<file path="config.mk">
export PLATFORM = asap7
export DESIGN_NAME = po2_weight_encode
export DESIGN_NICKNAME = d
export VERILOG_FILES = /design/src/rtl/po2_pkg.sv /design/src/rtl/po2_weight_encode.sv
export SDC_FILE = /design/constraint.sdc
export NUM_CORES = 1
export LEC_CHECK = 0
export BUFFER_PORTS_ARGS = -buffer_cell BUFx2_ASAP7_75t_R
export CAP_MARGIN = 20
export CORE_MARGIN = 1
export CORE_UTILIZATION = 38
export CORNER = BC
export CTS_BUF_LIST = BUFx2_ASAP7_75t_R BUFx4_ASAP7_75t_R BUFx8_ASAP7_75t_R
export DETAILED_ROUTE_END_ITERATION = 16
export PLACE_DENSITY = 0.57
export SLEW_MARGIN = 5
export SYNTH_ARGS = -nofsm -noshare
export SYNTH_HDL_FRONTEND = slang
export SYNTH_SLANG_ARGS = --single-unit
</file>
<file path="constraint.sdc">
# times in ps, capacitances in fF
create_clock -name clk -period 560 [get_ports clk]
set_clock_uncertainty 10 [all_clocks]
set_input_delay 112 -clock clk [delete_from_list [all_inputs] [get_ports clk]]
set_output_delay 112 -clock clk [all_outputs]
set_load 5 [all_outputs]
</file>
<file path="src/rtl/po2_pkg.sv">
// po2_pkg: definitions shared by the power-of-two weight encoder (po2_weight_encode)
// and the power-of-two multiplier (po2_multiply).
//   PO2_W / PO2_I / PO2_F : default weight width, integer bits and fractional bits
//   ZERO_SHIFT            : shift code reported for a zero weight (all ones)
//   po2_state_e           : encoder FSM states
//   one_fixed()           : fixed-point representation of 1.0 for a given W/I split
package po2_pkg;

    localparam int unsigned PO2_W = 16;
    localparam int unsigned PO2_I = 4;
    localparam int unsigned PO2_F = PO2_W - PO2_I;

    localparam logic [PO2_W-1:0] ZERO_SHIFT = '1;

    typedef enum logic [2:0] {
        StIdle,
        StAbs,
        StScan,
        StRound,
        StDone
    } po2_state_e;

    // 1.0 in Q(i).(w-i) is 2^(w-i).
    function automatic logic [31:0] one_fixed(input int unsigned w, input int unsigned i);
        return 32'd1 << (w - i);
    endfunction

endpackage

</file>
<file path="src/rtl/po2_weight_encode.sv">
// po2_weight_encode: converts a signed Q(I).(F) weight into sign + right-shift form,
// |weight| ~= 2^-log_2_weight, rounding the leading-one position to the nearest power.
// The leading-one search is sequential: one shift per cycle.
// Ports:
//   clk, rst        : clock; asynchronous active-high reset
//   in_v, in_ready  : input handshake (in_ready only while idle)
//   weight          : signed Q(I).(F) weight, sampled on accept
//   out_v, out_ready: output handshake; results held while out_ready is low
//   negative_weight : weight < 0
//   log_2_weight    : shift amount k
//   is_zero         : weight == 0; log_2_weight is all ones and carries no meaning
//   clipped         : |weight| > 1.0, saturated to shift 0
module po2_weight_encode
    import po2_pkg::*;
#(
    parameter int unsigned W = PO2_W,
    parameter int unsigned I = PO2_I
) (
    input  logic                clk,
    input  logic                rst,
    input  logic                in_v,
    output logic                in_ready,
    input  logic signed [W-1:0] weight,
    output logic                out_v,
    input  logic                out_ready,
    output logic                negative_weight,
    output logic [W-1:0]        log_2_weight,
    output logic                is_zero,
    output logic                clipped
);

    localparam int unsigned FracW = W - I;
    localparam logic [W-1:0] One = W'(one_fixed(W, I));

    po2_state_e     state_q, state_d;
    logic [W-1:0]   weight_q, weight_d;
    logic [W-1:0]   m_q, m_d;
    logic [W-1:0]   k_q, k_d;
    logic           neg_q, neg_d;
    logic [W-1:0]   log2_q, log2_d;
    logic           zero_q, zero_d;
    logic           clip_q, clip_d;
    logic           out_v_q, out_v_d;
    logic [W-1:0]   mag;

    // Two's-complement magnitude; the most negative value maps to 2^(W-1) unsigned.
    assign mag = weight_q[W-1] ? (~weight_q + W'(1)) : weight_q;

    always_comb begin
        state_d  = state_q;
        weight_d = weight_q;
        m_d      = m_q;
        k_d      = k_q;
        neg_d    = neg_q;
        log2_d   = log2_q;
        zero_d   = zero_q;
        clip_d   = clip_q;
        out_v_d  = out_v_q;

        case (state_q)
            StIdle: begin
                if (in_v) begin
                    weight_d = weight;
                    state_d  = StAbs;
                end
            end
            StAbs: begin
                neg_d = weight_q[W-1];
                if (mag == '0) begin
                    zero_d  = 1'b1;
                    neg_d   = 1'b0;
                    log2_d  = '1;
                    state_d = StDone;
                end else if (mag >= One) begin
                    log2_d  = '0;
                    clip_d  = (mag > One);
                    state_d = StDone;
                end else begin
                    m_d     = mag;
                    k_d     = '0;
                    state_d = StScan;
                end
            end
            StScan: begin
                if (m_q >= One) begin
                    state_d = StRound;
                end else begin
                    m_d = m_q << 1;
                    k_d = k_q + W'(1);
                end
            end
            StRound: begin
                // Mantissa >= 1.5 (ties included) rounds up to the next larger power,
                // i.e. one less shift. k >= 1 here because mag < 1.0 reached SCAN.
                log2_d  = m_q[FracW-1] ? (k_q - W'(1)) : k_q;
                out_v_d = 1'b1;
                state_d = StDone;
            end
            StDone: begin
                // Zero/clip results arrive from ABS with out_v still low; raising it one
                // edge later gives those fast paths a fixed two-edge latency.
                if (!out_v_q) begin
                    out_v_d = 1'b1;
                end else if (out_ready) begin
                    out_v_d = 1'b0;
                    zero_d  = 1'b0;
                    clip_d  = 1'b0;
                    state_d = StIdle;
                end
            end
            default: begin
                state_d = StIdle;
            end
        endcase
    end

    always_ff @(posedge clk or posedge rst) begin
        if (rst) begin
            state_q  <= StIdle;
            weight_q <= '0;
            m_q      <= '0;
            k_q      <= '0;
            neg_q    <= 1'b0;
            log2_q   <= '0;
            zero_q   <= 1'b0;
            clip_q   <= 1'b0;
            out_v_q  <= 1'b0;
        end else begin
            state_q  <= state_d;
            weight_q <= weight_d;
            m_q      <= m_d;
            k_q      <= k_d;
            neg_q    <= neg_d;
            log2_q   <= log2_d;
            zero_q   <= zero_d;
            clip_q   <= clip_d;
            out_v_q  <= out_v_d;
        end
    end

    assign in_ready        = (state_q == StIdle);
    assign out_v           = out_v_q;
    assign negative_weight = neg_q;
    assign log_2_weight    = log2_q;
    assign is_zero         = zero_q;
    assign clipped         = clip_q;

endmodule

</file>
==> impl_metrics.env, run 1 <==
export IMPL_outcome="finished clean"
export IMPL_cts_buffers_inserted=9
export IMPL_powerDensity_mw_per_mm2=15000
export IMPL_initialDrtViolationCount=91
export IMPL_multi_input_area_sq_um=32.24
export IMPL_fin_crit_ps=320.9
export IMPL_synth_warnings=1
export IMPL_slew_headroom_pct=35.98
export IMPL_rsz0062_at_grt="false"
export IMPL_grt_pass1_vias=4175
export IMPL_cts_sinks=71
export IMPL_gp_congestion=0.5473
export IMPL_hold_violations=0
export IMPL_critPathRequiredTime_ps=583
export IMPL_slowest_delay_ps=74
export IMPL_ir_drop_mv=2.832
export IMPL_grt_usage_pct=6.591
export IMPL_avgSynthCellArea_sq_um=0.1393
export IMPL_post_route_period_util_pct=57.31
export IMPL_ys_ff_latch=71
export IMPL_grt_max_degree=45
export IMPL_final_util_pct=43.64
export IMPL_wl_microns=1173
export IMPL_dp_hpwl_microns=823.8
export IMPL_initial_core_util_pct=39.14
export IMPL_drive_gt1_share_pct=25.41
export IMPL_cp_slowest_cell="OA31x2"
export IMPL_hold_buffers=0
export IMPL_r2r_start="weight_q[0]$_DFFE_PP0P_"
export IMPL_crit_chain="AND5x2 > AND5x2 > OA31x2 > AO21x1 > AO32x1"
export IMPL_hold_path_class="reg -> reg"
export IMPL_wl_m4_microns=75
export IMPL_diodes=0
export IMPL_area_delta_synth_final_pct=11.51
export IMPL_leakage_nw=34.98
export IMPL_dr_wl_m3_microns=581
export IMPL_grt_pass1_wl_microns=1956
export IMPL_drv_cap=0
export IMPL_cts_tree="built"
export IMPL_final_setup_tns_ps=0
export IMPL_cts_clk_slew_worst_paths_ps=17
export IMPL_drcViolationCount=0
export IMPL_startpoint_type="flop"
export IMPL_avgViaCountPerCell=6.803
export IMPL_h_tree_depth=3
export IMPL_worst_pin_slew_ps=204.9
export IMPL_crit_path_end_kind="flop"
export IMPL_wl_per_cell_microns=1.807
export IMPL_wl_m2_microns=476
export IMPL_fp_dieW_microns=15.02
export IMPL_crit_arrival_ps=344
export IMPL_rows=47
export IMPL_drt_pass1_iter_count=4
export IMPL_register_area_sq_um=26.91
export IMPL_fp_coreArea_sq_um=164.5
export IMPL_syn_area_sq_um=64.37
export IMPL_grt_overflow=0
export IMPL_numPortBuffers=40
export IMPL_synthCells=462
export IMPL_ys_seq_area_share_pct=41.81
export IMPL_hp_start="m_q[7]$_DFFE_PP0P_"
export IMPL_path_max_fanout=44
export IMPL_clk_path_buf_depth=2
export IMPL_insertion_delay_ps=48
export IMPL_die_h_microns=15.02
export IMPL_ys_types=33
export IMPL_top_level_ports=41
export IMPL_fill_cells=897
export IMPL_die_area_sq_um=225.5
export IMPL_dr_total_vias=4415
export IMPL_final_nets=570
export IMPL_post_cts_resized=0
export IMPL_setup_violations_final=0
export IMPL_cp_common_cell="AND5x2"
export IMPL_post_cts_repair_setup_buffers=0
export IMPL_drtAntennaViolNets=0
export IMPL_drv_slew=0
export IMPL_fmax_mhz=3116
export IMPL_worst_setup_path_type="reg -> reg"
export IMPL_clockRootBuffer="BUFx4"
export IMPL_crit_start="weight_q[0]$_DFFE_PP0P_"
## layout make-up
class | instances | area share [%]
clock buffer | 13 | 1.828
clock inverter | 3 | 0.3047
inverter | 51 | 3.128
multi-input combinational | 305 | 44.91
sequential | 71 | 37.50
tap | 94 | 3.819
tie | 71 | 4.327
timing repair buffer | 41 | 4.184
## cell families (layout without fill, tap and decap cells)
kind of cell / Yosys count / in the layout / share of synthesized area [%]
AOI/OAI and AO/OA: 131 / 131 / 23.13
and+or+nand+nor: 162 / 162 / 23.96
DFF: 71 / 71 / 41.81
other: 1 / 71 / 0.06795
buffers and inverters: 85 / 108 / 8.041
xor gates and xnor gates: 12 / 12 / 2.990
## layout by cell type, fill, tap and decap left out, types with 16 or more instances in the layout
cell type,n
OR3x1,20
TIEHIx1,71
INVx1,50
DFFASRHQNx1,71
AO21x1,47
NAND2x1,41
BUFx2,43
OA21x2,29
AND3x1,25
NOR2x1,16
## cells in the mapped netlist (all sizes together)
| library cell | n | share of area, % |
|---|---|---|
| DFFASRHQN | 71 | 42 |
| INV | 51 | 3.5 |
| AO21 | 47 | 6.4 |
| NAND2 | 41 | 5.6 |
| BUF | 34 | 4.6 |
| OA21 | 29 | 4.6 |
| AND3 | 25 | 3.4 |
| OR3 | 20 | 2.7 |
| NOR2 | 16 | 2.2 |
| AND4 | 15 | 2.4 |
| AOI21 | 12 | 2.2 |
| AND2 | 11 | 1.5 |
| OAI21 | 10 | 1.8 |
| OR2 | 10 | 1.4 |
| OR4 | 10 | 1.6 |
| AOI22 | 9 | 2.0 |
| OA211 | 9 | 1.6 |
| XNOR2 | 9 | 2.2 |
| AND5 | 7 | 1.8 |
| OA31 | 7 | 2.4 |
| OR5 | 4 | 0.72 |
| AO31 | 3 | 1.1 |
| AO32 | 3 | 0.54 |
| NAND3 | 3 | 0.75 |
| XOR2 | 3 | 0.75 |
| AO22 | 1 | 0.20 |
| AOI211 | 1 | 0.27 |
| TIEHI | 1 | 0.068 |
## where the power goes
part | internal [mW] | switching (mW)
sequential | 0.282 | 0.0955
combinational | 0.288 | 0.287
clock | 0.0556 | 0.0680
## per-stage QoR
step | power (mW) | cell area, sq um | hold slack, ps | cells | worst slack, ps
after floorplan | 0.8982 | 67.43 | 26.79 | 532 | 310.9
after global placement | 0.9557 | 70.25 | 27.79 | 633 | 250.2
after detailed placement | 0.9602 | 70.25 | 28.02 | 633 | 247.5
after CTS | 1.083 | 71.78 | 28.45 | 649 | 244.7
after global routing | 1.120 | 71.78 | 28.93 | 649 | 232.1
final | 1.077 | 71.78 | 28.14 | 649 | 239.1
## registers in the layout (all words and copies together) (netlist names)
register         cells
k_q                 16
log_2_weight        16
m_q                 16
weight_q            16
state_q              3
clipped              1
is_zero              1
negative_weight      1
out_v                1
## worst max-delay path, delay by kind of cell (launching register included)
| family | cells | cell delay (ps) |
|---|---|---|
| compound gates | 3 | 119 |
| simple gates | 2 | 90 |
| flops | 1 | 63 |
## metal layers
layer / global-route usage (%) / vias up / share of wire (%)
M4: 1.566 / 37 / 6.4
M1: - / 1706 / -
M6: 0 / 0 / 0
M2: 14.80 / 2480 / 41
M7: 0 / - / 0
M3: 13.28 / 192 / 50
M5: 2.624 / 0 / 3.4
## worst paths after layout
| kind | to | slack (ps) | depth (start not counted) |
|---|---|---|---|
| setup / recovery | k_q[11]$_DFFE_PP0P_ | 239 | 5 |
| min in group asynchronous | weight_q[4]$_DFFE_PP0P_ | 72 | 2 |
| hold / removal | m_q[7]$_DFFE_PP0P_ | 28 | 1 |
| setup reg to reg | k_q[11]$_DFFE_PP0P_ | 239 | 5 |
| hold reg to reg | m_q[7]$_DFFE_PP0P_ | 28 | 1 |
| max in group asynchronous | m_q[2]$_DFFE_PP0P_ | 374 | 3 |
Power figures use the tool's default switching activity.
==> run 2, diff against run 1 <==
ABC_AREA = 1   (was unset)
PLACE_DENSITY = 0.59   (was 0.57)
clock period = 276 ps   (was 560 ps; I/O delays follow)
==> impl_metrics.env, run 2 <==
export IMPL_synthCells=598
export IMPL_worst_pin_slew_ps=131.4
export IMPL_netSwitchingFraction_pct=46.32
export IMPL_cts_clk_slew_worst_paths_ps=19
export IMPL_yosysMostFrequentCell="NAND2x1"
export IMPL_clockRootBuffer="BUFx4"
export IMPL_final_nets=759
export IMPL_fp_dieW_microns=16.11
export IMPL_final_common_cell="NAND2x1"
export IMPL_avgSynthCellArea_sq_um=0.1265
export IMPL_critPathRequiredTime_ps=310
export IMPL_ir_drop_mv=5.532
export IMPL_cts_buffers_inserted=9
export IMPL_grt_pass1_vias=4833
export IMPL_synth_top_cell_area_share_pct=35.59
export IMPL_h_tree_depth=3
export IMPL_p_total_mw=1.984
export IMPL_syn_area_sq_um=75.63
export IMPL_crit_path_end_kind="flop"
export IMPL_place_ws_ps=1.899
export IMPL_cts_sinks=71
export IMPL_r2r_end="log_2_weight[5]$_DFFE_PP0P_"
export IMPL_r2r_start="weight_q[8]$_DFFE_PP0P_"
export IMPL_gp_congestion=0.5374
export IMPL_startpoint_type="flop"
export IMPL_final_cell_mix="159 x NAND2x1, 74 x INVx1, 71 x DFFASRHQNx1, 71 x TIEHIx1, 45 x NOR2x1"
export IMPL_initialDrtViolationCount=72
export IMPL_drcViolationCount=0
export IMPL_wl_per_cell_microns=1.554
export IMPL_drive_gt1_share_pct=25.81
export IMPL_slew_headroom_pct=58.94
export IMPL_ys_async_sr_fraction_pct=100.0
export IMPL_ff2ff_setup_slack_ps=9
export IMPL_avgViaCountPerCell=5.998
export IMPL_leakage_nw=48.25
export IMPL_dr_total_vias=5074
export IMPL_worst_setup_path_type="reg -> reg"
export IMPL_insertion_delay_ps=49
export IMPL_ys_ff_latch=71
export IMPL_power_internal_mw=1.065
export IMPL_wl_microns=1315
export IMPL_drv_slew=0
export IMPL_fp_coreArea_sq_um=193.3
export IMPL_numPortBuffers=40
export IMPL_ys_types=32
export IMPL_drv_cap=0
export IMPL_fin_hold_ws_ps=6.063
export IMPL_synthTopCellsByArea="DFFASRHQNx1 36%, NAND2x1 18%, OAI21x1 5.7%"
export IMPL_hold_violations=0
export IMPL_clk_path_buf_depth=2
export IMPL_path_max_fanout=5
export IMPL_outcome="finished clean"
export IMPL_synthFlopType="DFFASRHQNx1"
export IMPL_fin_crit_ps=267.2
export IMPL_top_level_ports=41
export IMPL_ys_seq_area_share_pct=35.59
export IMPL_rr_worst_depth=13
export IMPL_rows=51
export IMPL_comb_power_share_pct=60.7
export IMPL_grt_pass1_wl_microns=2221
export IMPL_grt_overflow=0
export IMPL_fmax_mhz=3743
export IMPL_drt_pass1_iter_count=3
export IMPL_drtAntennaViolNets=0
export IMPL_clkPwrFrac_pct=12.7
export IMPL_die_area_sq_um=259.4
export IMPL_synthTopCellsByCount="159 x NAND2x1, 76 x INVx1, 71 x DFFASRHQNx1"
export IMPL_grt_usage_pct=6.413
export IMPL_synth_warnings=1
export IMPL_initial_core_util_pct=39.12
export IMPL_die_h_microns=16.11
export IMPL_crit_arrival_ps=301
export IMPL_final_setup_tns_ps=0
export IMPL_area_delta_synth_final_pct=16.58
export IMPL_fill_cells=1017
export IMPL_setup_ws_ps=8.832
export IMPL_hold_path_class="in -> async"
export IMPL_powerDensity_mw_per_mm2=22500
export IMPL_setup_violations_final=0
export IMPL_cts_tree="built"
export IMPL_diodes=0
export IMPL_yosys_area_top_type="DFFASRHQNx1"
export IMPL_post_route_period_util_pct=96.80
export IMPL_dp_hpwl_microns=994.5
export IMPL_power_switching_mw=0.9190
export IMPL_p_seq_share_pct=26.6
export IMPL_grt_max_degree=56
==> run 2: cell types whose count changed in the layout (fill, tap and decap cells not counted), moves of 18 or more <==
cell     delta
BUFx3      +36
NAND2x1   +118
OR3x1      -18
OAI21x1    +27
NAND2x2    +27
NOR2x1     +29
INVx1      +24
==> run 2: how the worst max path moves through the flow <==
stage | from | to | depth (start not counted)
finish | weight_q[8]$_DFFE_PP0P_ | log_2_weight[5]$_DFFE_PP0P_ | 13
global route | weight_q[6]$_DFFE_PP0P_ | log_2_weight[7]$_DFFE_PP0P_ | 13
CTS | weight_q[6]$_DFFE_PP0P_ | log_2_weight[14]$_DFFE_PP0P_ | 12
detailed placement | weight_q[3]$_DFFE_PP0P_ | log_2_weight[7]$_DFFE_PP0P_ | 11
global placement | weight_q[10]$_DFFE_PP0P_ | log_2_weight[8]$_DFFE_PP0P_ | 11
floorplan | weight_q[4]$_DFFE_PP0P_ | log_2_weight[0]$_DFFE_PP0P_ | 10
==> run 2: critical path: stages (launching register included) <==
cell,delay (ps)
DFFASRHQNx1,54
NAND2x1,24
BUFx3,17
NOR2x1,8
AOI21x1,12
NOR3x1,11
OAI21x1,21
NOR2x2,15
BUFx3,19
NAND3x2,16
BUFx3,21
OAI21x1,9
NAND2x1,15
NAND2x2,7
==> run 2: power groups by stage <==
stage          Combinational, mW  Clock [mW]  Sequential [mW]
2_1_floorplan              0.995           0            0.540
3_3_place_gp                1.14           0            0.543
3_5_place_dp                1.15           0            0.544
4_1_cts                     1.15       0.258            0.535
5_1_grt                     1.26       0.269            0.534
6_report                    1.20       0.253            0.528
==> run 2: routing by layer <==
metal | wire length, microns | share of wire [%] | up-vias | GRT usage, %
M5 | 39 | 3.0 | 0 | 2.117
M4 | 75 | 5.7 | 34 | 1.470
M6 | 0 | 0 | 0 | 0
M7 | 0 | 0 | - | 0
M2 | 541 | 41 | 2806 | 14.97
M1 | - | - | 2075 | -
M3 | 657 | 50 | 159 | 12.80
==> run 2: stage by stage <==
stage	area [sq um]	utilization, %	cells
finish	88.17	45.60	846
floorplan	78.69	-	668
CTS	86.98	44.99	833
global placement	85.15	44.04	814
detailed placement	85.15	44.04	814
global route	88.17	45.60	846
==> run 2: logic make-up (layout without fill, tap and decap cells) <==
family | count (synthesis) | in the layout | synth area share (%)
simple gates | 300 | 300 | 38.81
other cells | 1 | 71 | 0.05784
compound gates | 114 | 114 | 15.87
xor+xnor | 9 | 9 | 1.928
buf+inv | 103 | 179 | 7.750
flops | 71 | 71 | 35.59
==> run 2: final cells by class <==
type	instances	area, sq um	share of cell area, %
clock buffers	10	1.094	1.240
clock inverters	6	0.4228	0.4796
inverters	77	3.412	3.870
multi-input cells	423	42.81	48.55
flip-flops and latches	71	26.91	30.53
well taps	102	2.974	3.374
tie cells	71	3.106	3.522
repair buffers	86	7.436	8.434
==> run 2: repair_timing <==
action | CTS | global route
gates resized for setup | 0 | 3
setup buffers | 3 | 12
endpoints found under the setup margin | 4 | 35
gates cloned | 0 | 1
pin swaps | 1 | 4
hold buffers | 0 | 0
==> run 3, diff against run 2 <==
ABC_AREA = unset   (was 1)
RECOVER_POWER = 100   (was unset)
==> impl_metrics.env, run 3 (synthesis results as in run 1) <==
export IMPL_grt_usage_pct=6.560
export IMPL_setup_violations_final=0
export IMPL_gp_congestion=0.5416
export IMPL_cts_clk_slew_worst_paths_ps=17
export IMPL_fp_coreArea_sq_um=164.5
export IMPL_outcome="finished clean"
export IMPL_ir_drop_mv=5.903
export IMPL_ff2ff_setup_slack_ps=11
export IMPL_worst_setup_path_type="reg -> reg"
export IMPL_post_cts_repair_setup_buffers=0
export IMPL_rsz0062_at_grt="false"
export IMPL_top_level_ports=41
export IMPL_worst_pin_slew_ps=291.4
export IMPL_path_max_fanout=44
export IMPL_final_cell_mix="71 x DFFASRHQNx1, 71 x TIEHIx1, 50 x INVx1"
export IMPL_crit_path_end_kind="flop"
export IMPL_rr_worst_depth=6
export IMPL_drv_slew=0
export IMPL_post_route_period_util_pct=96.00
export IMPL_clk_path_buf_depth=2
export IMPL_area_delta_synth_final_pct=14.50
export IMPL_hp_start="weight[1]"
export IMPL_fin_crit_ps=265.0
export IMPL_cts_buffers_inserted=9
export IMPL_final_nets=591
export IMPL_fp_dieW_microns=15.02
export IMPL_worstHoldPathCells=2
export IMPL_grt_pass1_wl_microns=1941
export IMPL_diodes=0
export IMPL_final_setup_tns_ps=0
export IMPL_drtAntennaViolNets=0
export IMPL_drv_cap=0
export IMPL_fin_hold_ws_ps=10.19
export IMPL_avgViaCountPerCell=6.755
export IMPL_rows=47
export IMPL_post_cts_resized=0
export IMPL_slew_headroom_pct=8.923
export IMPL_drive_gt1_share_pct=28.13
export IMPL_drcViolationCount=0
export IMPL_powerDensity_mw_per_mm2=30190
export IMPL_initialDrtViolationCount=110
export IMPL_startpoint_type="flop"
export IMPL_cp_common_cell="AND5x2"
export IMPL_dr_total_vias=4526
export IMPL_slowest_delay_ps=54
export IMPL_r2r_end="k_q[3]$_DFFE_PP0P_"
export IMPL_post_route_cell_area_sq_um=73.70
export IMPL_hold_buffers=0
export IMPL_critPathRequiredTime_ps=300
export IMPL_cts_tree="built"
export IMPL_numPortBuffers=40
export IMPL_wl_microns=1185
export IMPL_hold_path_class="in -> reg"
export IMPL_leakage_nw=37.50
export IMPL_hold_end="weight_q[1]$_DFFE_PP0P_"
export IMPL_initial_core_util_pct=39.14
export IMPL_die_area_sq_um=225.5
export IMPL_cts_sinks=71
export IMPL_grt_max_degree=72
export IMPL_hold_violations=0
export IMPL_fill_cells=867
export IMPL_drt_pass1_iter_count=3
export IMPL_crit_arrival_ps=289
export IMPL_dpl_cell_area_sq_um=72.20
export IMPL_clockRootBuffer="BUFx4"
export IMPL_crit_chain="AND5x2 > AND5x2 > OA31x2 > BUFx6f > AND2x2 > OR3x1"
export IMPL_r2r_start="weight_q[3]$_DFFE_PP0P_"
export IMPL_h_tree_depth=3
export IMPL_grt_pass1_vias=4184
export IMPL_wl_per_cell_microns=1.769
export IMPL_grt_overflow=0
export IMPL_fmax_mhz=3774
export IMPL_dp_hpwl_microns=839.9
export IMPL_die_h_microns=15.02
export IMPL_cp_slowest_cell="DFFASRHQNx1"
export IMPL_insertion_delay_ps=47
[run 3: changes by cell type in the layout (fill, tap and decap cells not counted), sizes merged, moves of 9 or more]
cell / delta
NAND2: -145
NOR2: -33
INV: -29
OAI21: -27
BUF: -21
OR3: +18
AND4: +10
AO21: +10
OR4: +10
AOI22: +9
OA211: +9
OR2: +9
[run 3: worst max-delay path by stage]
stage,startpoint,to,slack [ps],cells after the start
5_1_grt,weight_q[3]$_DFFE_PP0P_,k_q[3]$_DFFE_PP0P_,6,6
4_1_cts,weight_q[3]$_DFFE_PP0P_,k_q[11]$_DFFE_PP0P_,16,6
3_5_place_dp,weight_q[3]$_DFFE_PP0P_,k_q[11]$_DFFE_PP0P_,20,6
3_3_place_gp,weight_q[3]$_DFFE_PP0P_,k_q[11]$_DFFE_PP0P_,24,6
6_report,weight_q[3]$_DFFE_PP0P_,k_q[3]$_DFFE_PP0P_,11,6
2_1_floorplan,weight_q[1]$_DFFE_PP0P_,m_q[0]$_DFFE_PP0P_,28,6
[run 3: through the flow]
stage | power [mW] | instances | utilization [%] | setup slack (ps)
2_1_floorplan | 1.822 | 532 | - | 28.47
3_3_place_gp | 1.966 | 654 | 43.90 | 23.73
3_5_place_dp | 1.978 | 654 | 43.90 | 20.05
4_1_cts | 2.238 | 670 | 44.88 | 16.04
5_1_grt | 2.313 | 670 | 44.81 | 6.311
6_report | 2.225 | 670 | 44.81 | 11.04
[run 3: area by class of cell]
cell class                      instances  area [sq um]  area share [%]
Clock buffer                           13         1.414           1.919
Inverter                               51         2.245           3.046
Tap cell                               94         2.741           3.719
Timing Repair Buffer                   62         4.841           6.568
Multi-Input combinational cell        305         32.24           43.74
Tie cell                               71         3.106           4.214
Sequential cell                        71         26.91           36.52
Clock inverter                          3        0.2041          0.2770
[run 3: layer usage]
| metal | share of wire [%] | track usage (%) | vias up | wire length, microns |
|---|---|---|---|---|
| M1 | - | - | 1748 | - |
| M2 | 40 | 14.77 | 2522 | 476 |
| M3 | 49 | 12.91 | 219 | 583 |
| M4 | 7.3 | 1.809 | 37 | 86 |
| M5 | 3.3 | 2.696 | 0 | 39 |
| M6 | 0 | 0 | 0 | 0 |
| M7 | 0 | 0 | - | 0 |
[run 3: worst max-delay path, delay by kind of cell (launching register included)]
kind | cells | cell delay [ps]
buffers and inverters | 1 | 24
AND/OR/NAND/NOR | 4 | 120
AO/OA/AOI/OAI | 1 | 26
flip-flops | 1 | 54
[run 3: power by group]
| group | internal (mW) | switching, mW | total [mW] | leakage (nW) |
|---|---|---|---|---|
| clock | 0.124 | 0.138 | 0.262 | 1.21 |
| sequential | 0.574 | 0.148 | 0.722 | 8.12 |
| combinational | 0.603 | 0.638 | 1.24 | 28.2 |
| total | 1.30 | 0.924 | 2.23 | 37.5 |
